$ cat src/rtl/tlc_pkg.sv
// Shared lamp encodings, fault codes and road masks for the traffic light
// controller and its lamp-side conflict monitor.
package tlc_pkg;

  typedef logic [2:0] lamp_t;

  localparam lamp_t RED        = 3'b100;
  localparam lamp_t YELLOW     = 3'b010;
  localparam lamp_t GREEN      = 3'b001;
  localparam lamp_t RED_YELLOW = 3'b110;
  localparam lamp_t NONE       = 3'b000;

  typedef enum logic [2:0] {
    FC_NONE           = 3'd0,
    FC_ILLEGAL_CODE   = 3'd1,
    FC_CONFLICT       = 3'd2,
    FC_BAD_TRANSITION = 3'd3,
    FC_SHORT_YELLOW   = 3'd4,
    FC_GREEN_TIMEOUT  = 3'd5,
    FC_YELLOW_TIMEOUT = 3'd6
  } fault_code_t;

  localparam int NUM_ROADS = 4;

  localparam logic [3:0] ROAD_EAST  = 4'b1000;
  localparam logic [3:0] ROAD_NORTH = 4'b0100;
  localparam logic [3:0] ROAD_WEST  = 4'b0010;
  localparam logic [3:0] ROAD_SOUTH = 4'b0001;

  // Index order used everywhere inside the monitor: 0 East .. 3 South.
  localparam logic [3:0] ROAD_MASK [NUM_ROADS] = '{ROAD_EAST, ROAD_NORTH, ROAD_WEST, ROAD_SOUTH};

  localparam int         DWELL_W   = 5;
  localparam logic [4:0] DWELL_MAX = 5'd31;

  typedef struct packed {
    logic illegal;
    logic bad_transition;
    logic short_yellow;
    logic green_timeout;
    logic yellow_timeout;
  } road_flags_t;

  function automatic logic is_illegal(input lamp_t code);
    return (code == 3'b011) || (code == 3'b101) || (code == 3'b111);
  endfunction

  // Dark lamps (power-up or after reset) may come up in any state.
  function automatic logic legal_step(input lamp_t prev, input lamp_t cur);
    return (cur == prev)
        || (prev == NONE)
        || (prev == RED        && cur == RED_YELLOW)
        || (prev == RED_YELLOW && cur == GREEN)
        || (prev == GREEN      && cur == YELLOW)
        || (prev == YELLOW     && cur == RED);
  endfunction

endpackage

$ cat src/rtl/tlc_road_tracker.sv
// Per-road lamp history: previous code, saturating dwell counter and the
// single-road violation flags for the current sample.
module tlc_road_tracker
  import tlc_pkg::*;
#(
  parameter int MAX_GREEN  = 20,
  parameter int YELLOW_CYC = 4
) (
  input  logic        clk,
  input  logic        rst,
  input  lamp_t       code,
  input  logic        exempt,
  output road_flags_t flags
);

  localparam logic [DWELL_W-1:0] YELLOW_MIN   = DWELL_W'(YELLOW_CYC);
  localparam logic [DWELL_W-1:0] GREEN_LIMIT  = DWELL_W'(MAX_GREEN + 1);
  localparam logic [DWELL_W-1:0] YELLOW_LIMIT = DWELL_W'(YELLOW_CYC + 1);

  lamp_t              prev_q;
  logic [DWELL_W-1:0] dwell_q;
  logic [DWELL_W-1:0] dwell_d;

  always_comb begin
    dwell_d = dwell_q;
    if (exempt) begin
      dwell_d = '0;
    end else if (code != prev_q) begin
      dwell_d = DWELL_W'(1);
    end else if (dwell_q != DWELL_MAX) begin
      dwell_d = dwell_q + DWELL_W'(1);
    end
  end

  // Timeouts look at the dwell including this sample, so the limit trips on
  // the sample that makes the count reach it.
  always_comb begin
    flags                = '0;
    flags.illegal        = is_illegal(code);
    flags.bad_transition = !exempt && !legal_step(prev_q, code);
    flags.short_yellow   = !exempt && (prev_q == YELLOW) && (code != YELLOW)
                           && (dwell_q < YELLOW_MIN);
    flags.green_timeout  = (code == GREEN)  && (dwell_d >= GREEN_LIMIT);
    flags.yellow_timeout = (code == YELLOW) && (dwell_d >= YELLOW_LIMIT);
  end

  always_ff @(posedge clk or negedge rst) begin
    if (!rst) begin
      prev_q  <= NONE;
      dwell_q <= '0;
    end else begin
      prev_q  <= code;
      dwell_q <= dwell_d;
    end
  end

endmodule

$ cat src/rtl/tlc_conflict_monitor.sv
// Lamp-side safety monitor: cross-road conflict check, fault priority,
// first-fault latch and the flash square wave for the lamp driver.
module tlc_conflict_monitor
  import tlc_pkg::*;
#(
  parameter int MAX_GREEN  = 20,
  parameter int YELLOW_CYC = 4,
  parameter int FLASH_HALF = 2
) (
  input  logic       clk,
  input  logic       rst,
  input  logic [2:0] East_road,
  input  logic [2:0] North_road,
  input  logic [2:0] West_road,
  input  logic [2:0] South_road,
  input  logic       override,
  input  logic       fault_clr,
  output logic       fault,
  output logic [2:0] fault_code,
  output logic [3:0] fault_road,
  output logic       flash
);

  localparam logic [4:0] FLASH_LAST = 5'(FLASH_HALF - 1);

  lamp_t       codes [NUM_ROADS];
  road_flags_t flags [NUM_ROADS];

  logic        override_q;
  logic        exempt;
  logic [2:0]  n_gy, n_ry;
  logic [3:0]  gy_mask, ry_mask, conflict_mask;
  logic [3:0]  illegal_mask, bad_mask, short_mask, green_to_mask, yellow_to_mask;
  fault_code_t viol_code;
  logic [3:0]  viol_road;
  logic        capture;
  fault_code_t code_q;
  logic [4:0]  flash_cnt;

  assign codes[0] = East_road;
  assign codes[1] = North_road;
  assign codes[2] = West_road;
  assign codes[3] = South_road;

  // The sample on which override drops is still exempt, so sequence checks
  // restart cleanly with zeroed dwell counters one sample later.
  assign exempt = override | override_q;

  for (genvar i = 0; i < NUM_ROADS; i++) begin : g_road
    tlc_road_tracker #(
      .MAX_GREEN  (MAX_GREEN),
      .YELLOW_CYC (YELLOW_CYC)
    ) u_tracker (
      .clk    (clk),
      .rst    (rst),
      .code   (codes[i]),
      .exempt (exempt),
      .flags  (flags[i])
    );
  end

  always_comb begin
    n_gy           = '0;
    n_ry           = '0;
    gy_mask        = '0;
    ry_mask        = '0;
    illegal_mask   = '0;
    bad_mask       = '0;
    short_mask     = '0;
    green_to_mask  = '0;
    yellow_to_mask = '0;
    for (int i = 0; i < NUM_ROADS; i++) begin
      if (codes[i] == GREEN || codes[i] == YELLOW) begin
        n_gy    = n_gy + 3'd1;
        gy_mask = gy_mask | ROAD_MASK[i];
      end
      if (codes[i] == RED_YELLOW) begin
        n_ry    = n_ry + 3'd1;
        ry_mask = ry_mask | ROAD_MASK[i];
      end
      if (flags[i].illegal)        illegal_mask   = illegal_mask   | ROAD_MASK[i];
      if (flags[i].bad_transition) bad_mask       = bad_mask       | ROAD_MASK[i];
      if (flags[i].short_yellow)   short_mask     = short_mask     | ROAD_MASK[i];
      if (flags[i].green_timeout)  green_to_mask  = green_to_mask  | ROAD_MASK[i];
      if (flags[i].yellow_timeout) yellow_to_mask = yellow_to_mask | ROAD_MASK[i];
    end
    conflict_mask = ((n_gy > 3'd1) ? gy_mask : 4'b0000)
                  | ((n_ry > 3'd1) ? ry_mask : 4'b0000);
  end

  // Lowest fault code wins; the road mask covers every road showing it.
  always_comb begin
    viol_code = FC_NONE;
    viol_road = '0;
    if (|illegal_mask) begin
      viol_code = FC_ILLEGAL_CODE;
      viol_road = illegal_mask;
    end else if (|conflict_mask) begin
      viol_code = FC_CONFLICT;
      viol_road = conflict_mask;
    end else if (|bad_mask) begin
      viol_code = FC_BAD_TRANSITION;
      viol_road = bad_mask;
    end else if (|short_mask) begin
      viol_code = FC_SHORT_YELLOW;
      viol_road = short_mask;
    end else if (|green_to_mask) begin
      viol_code = FC_GREEN_TIMEOUT;
      viol_road = green_to_mask;
    end else if (|yellow_to_mask) begin
      viol_code = FC_YELLOW_TIMEOUT;
      viol_road = yellow_to_mask;
    end
  end

  assign capture    = (!fault || fault_clr) && (viol_code != FC_NONE);
  assign fault_code = code_q;

  always_ff @(posedge clk or negedge rst) begin
    if (!rst) begin
      override_q <= 1'b0;
      fault      <= 1'b0;
      code_q     <= FC_NONE;
      fault_road <= '0;
      flash      <= 1'b0;
      flash_cnt  <= '0;
    end else begin
      override_q <= override;
      if (capture) begin
        fault      <= 1'b1;
        code_q     <= viol_code;
        fault_road <= viol_road;
        flash      <= 1'b0;
        flash_cnt  <= '0;
      end else if (fault_clr) begin
        fault      <= 1'b0;
        code_q     <= FC_NONE;
        fault_road <= '0;
        flash      <= 1'b0;
        flash_cnt  <= '0;
      end else if (fault) begin
        // Toggle when the phase counter wraps to 0, starting one edge after capture.
        if (flash_cnt == 5'd0) flash <= ~flash;
        flash_cnt <= (flash_cnt == FLASH_LAST) ? 5'd0 : flash_cnt + 5'd1;
      end
    end
  end

endmodule

$ cat config.mk
export PLATFORM = asap7
export DESIGN_NAME = tlc_conflict_monitor
export DESIGN_NICKNAME = d
export VERILOG_FILES = /design/src/rtl/tlc_pkg.sv /design/src/rtl/tlc_road_tracker.sv /design/src/rtl/tlc_conflict_monitor.sv
export SDC_FILE = /design/constraint.sdc
export NUM_CORES = 1
export LEC_CHECK = 0
export BUFFER_PORTS_ARGS = -buffer_cell BUFx2_ASAP7_75t_R
export CAP_MARGIN = 20
export CELL_PAD_IN_SITES_DETAIL_PLACEMENT = 0
export CELL_PAD_IN_SITES_GLOBAL_PLACEMENT = 2
export CORE_MARGIN = 1
export CORE_UTILIZATION = 44
export CORNER = WC
export DETAILED_ROUTE_END_ITERATION = 7
export PLACE_DENSITY = 0.95
export SYNTH_ARGS = -nofsm -noshare
export SYNTH_HDL_FRONTEND = slang
export SYNTH_SLANG_ARGS = --single-unit
$ cat constraint.sdc
# times in ps, capacitances in fF
create_clock -name clk -period 1500 [get_ports clk]
set_input_delay 300 -clock clk [delete_from_list [all_inputs] [get_ports clk]]
set_output_delay 300 -clock clk [all_outputs]
set_load 2 [all_outputs]
==> run metrics <==
Die H=12.7 um; status=finished, final reports clean; post-synth cell types=44; DRT iter0 DRCs=87; # hold bufs at CTS=0; Achievable Freq=1.29 GHz; Post-Route WL=927 um; slew at the pin closest to its max-slew limit=170 ps; Starting Density=0.447; hpwl dp=726 um; root buffer cell=BUFx4; # rows=39; XOR/XNOR share of the synthesized area=0.0615; first-pass GRT wire length=1560 um; core area=112 um2; Power Dens Cells=1050 nW/um2; Synth top area share=0.356; Period minus WS final=776 ps; CP Capture Type=flop; RSZ-0062 raised after global routing=false; Post-CTS Repair Setup Buffers=0; count of final hold-check violations=0; htree depth=2; CP cell instances=BUFx2 -> XOR2x2 -> AND5x2 -> AND5x1 -> OR4x1 -> NOR2x2 -> AO32x2 -> INVx1 -> AO21x2; Startpoint Class=primary input; Syn-to-layout area delta=11.3%; Hold Path Cell Cnt=1; CP required=1557 ps; Ports=25; GRT Total Usage=0.0729; Primary FF master, synth=DFFASRHQNx1; most frequent cell after synthesis=DFFASRHQNx1; Max-cap violations=0; share of cells above drive strength 1=0.284; total power=58.4 uW; Routed WL per cell=1.80 um; number of remaining DRC errors=0; asr flop ratio synth=1.00; Worst-Skew Late Latency=83 ps; WHS Endpoint=g_road[3].u_tracker.dwell_q[4]; DR WL M4=68 um; Post-DRT Antenna Nets=0; TritonCTS clock tree=done; drt first pass iters=4; yosys warns=1; synth top area cells=DFFASRHQNx1, AND3x1, XOR2x2; launch point of the worst reg-to-reg path=g_road[0].u_tracker.prev_q[0]; Syn Std Cell Area=50.0 um2; synth cell count leaders=DFFASRHQNx1, INVx1, AND3x1; via count=3,591; setup TNS=0 ps; n_diodes=0; Hold Startpoint=g_road[3].u_tracker.dwell_q[4]; synthesized flop and latch total=47; Compound-Gate Fraction of Synth Area=0.200; post-synthesis simple-gate area fraction=0.308; CP Depth=9; hold slack=102 ps; Final Util=0.497; Setup CP Type=primary input to flop; TritonCTS buffer count=5; fin crit share=0.517; clk sinks=47; Fin Clk Skew=5.32 ps; Max IR drop VDD=459 uV; vias in the first global route=3,288; largest net degree at the start of global routing=26; Worst slew margin=0.470; clock-pin slew on the worst setup and hold paths=37 ps; R2R cell count=8; total die area=160 um2; DR vias/cell=6.97; worst-path maximum fanout=14; Routed M2 length=369 um; Slowest Stage Delay on Critical Path=84 ps; main combinational cell family by area after synthesis=simple AND/OR/NAND/NOR gates; M3 WL=466 um; placer congestion estimate=0.561; Top Family by Delay on Critical Path=simple AND/OR/NAND/NOR gates; WP buf/inv=2; clock buffer depth=2; critical path arrival=833 ps; Worst Hold Class=flop to flop; register area share after synthesis=0.356; grt ovf=0; Yosys top cell by area=DFFASRHQNx1; Die W=12.7 um; Lkg Pwr=0.546 uW; final net count=452; synthesized instance count=375; flop2flop setup slack=851 ps; Slew Limit Fails=0; post-CTS resize count=0; Syn Area/Cell=0.133 um2; slowest cell on the critical path=AO32x2; setup violators final=0; r2r endpoint=fault_road[2]; Adder-Cell Fraction of Synth Area=0; port buffer count=24
## metal layers
layer  share of wire  vias to the layer above  track usage
M2              0.40                     1988        0.170
M6                 0                        0            0
M3              0.50                      186        0.150
M4             0.073                       21       0.0167
M1                 -                     1396            -
M7                 0                        -            0
M5             0.024                        0       0.0188
## power breakdown
part           switching [uW]  internal [uW]
Sequential               1.33           20.7
Combinational            8.56           6.94
Clock                    9.09           11.3
Total                    19.0           38.9
## cell families after synthesis
| kind of cell | after synthesis |
|---|---|
| AOI/OAI and AO/OA | 84 |
| xor gates and xnor gates | 19 |
| buffers and inverters | 64 |
| other | 1 |
| and+or+nand+nor | 160 |
| DFF | 47 |
## metrics by stage
stage	cell area, um2	instances	worst slack [ps]
4_1_cts	55.7	515	729
3_3_place_gp	54.6	507	648
2_1_floorplan	52.1	421	717
6_report	55.7	515	724
3_5_place_dp	54.6	507	640
5_1_grt	55.7	515	712
## layout by cell type (no fill, tap or decap), types with 3 or more instances in the layout
cell type,count
OR4x1,6
AO21x1,13
OR2x2,9
AO21x2,3
NOR2x1,20
OA21x2,12
AND2x2,8
AND3x1,38
OAI21x1,16
BUFx2,25
OR3x1,25
XNOR2x2,3
AND4x2,6
DFFASRHQNx1,47
NAND2x1,24
AND5x1,7
INVx1,45
OA211x2,17
BUFx4,5
AOI21x1,5
BUFx10,3
AO31x2,3
AO32x1,4
AND4x1,8
TIEHIx1,47
XOR2x2,14
## sequential cells by signal, indices dropped and copies added, names as in the netlist
signal and cells:
g_road.u_tracker.dwell_q 20, g_road.u_tracker.prev_q 12, flash_cnt 5, fault_road 4, fault_code 3, fault 1, flash 1, override_q 1
## layout make-up
type	count	area, um2
fillers	624	56.3
multi-input cells	263	28.5
flip-flops and latches	47	17.8
well taps	78	2.27
inverters	47	2.10
tie cells	47	2.06
repair buffers	25	1.82
clock buffers	8	1.12
## worst max path at each step
stage | startpoint | to
finish | North_road[1] | fault_road[2]
global route | North_road[1] | fault_road[2]
CTS | North_road[1] | fault_road[2]
detailed placement | East_road[0] | fault_road[2]
global placement | East_road[0] | fault_road[2]
floorplan | East_road[1] | fault_code[2]
No activity file was read; power rests on OpenSTA's default activity.
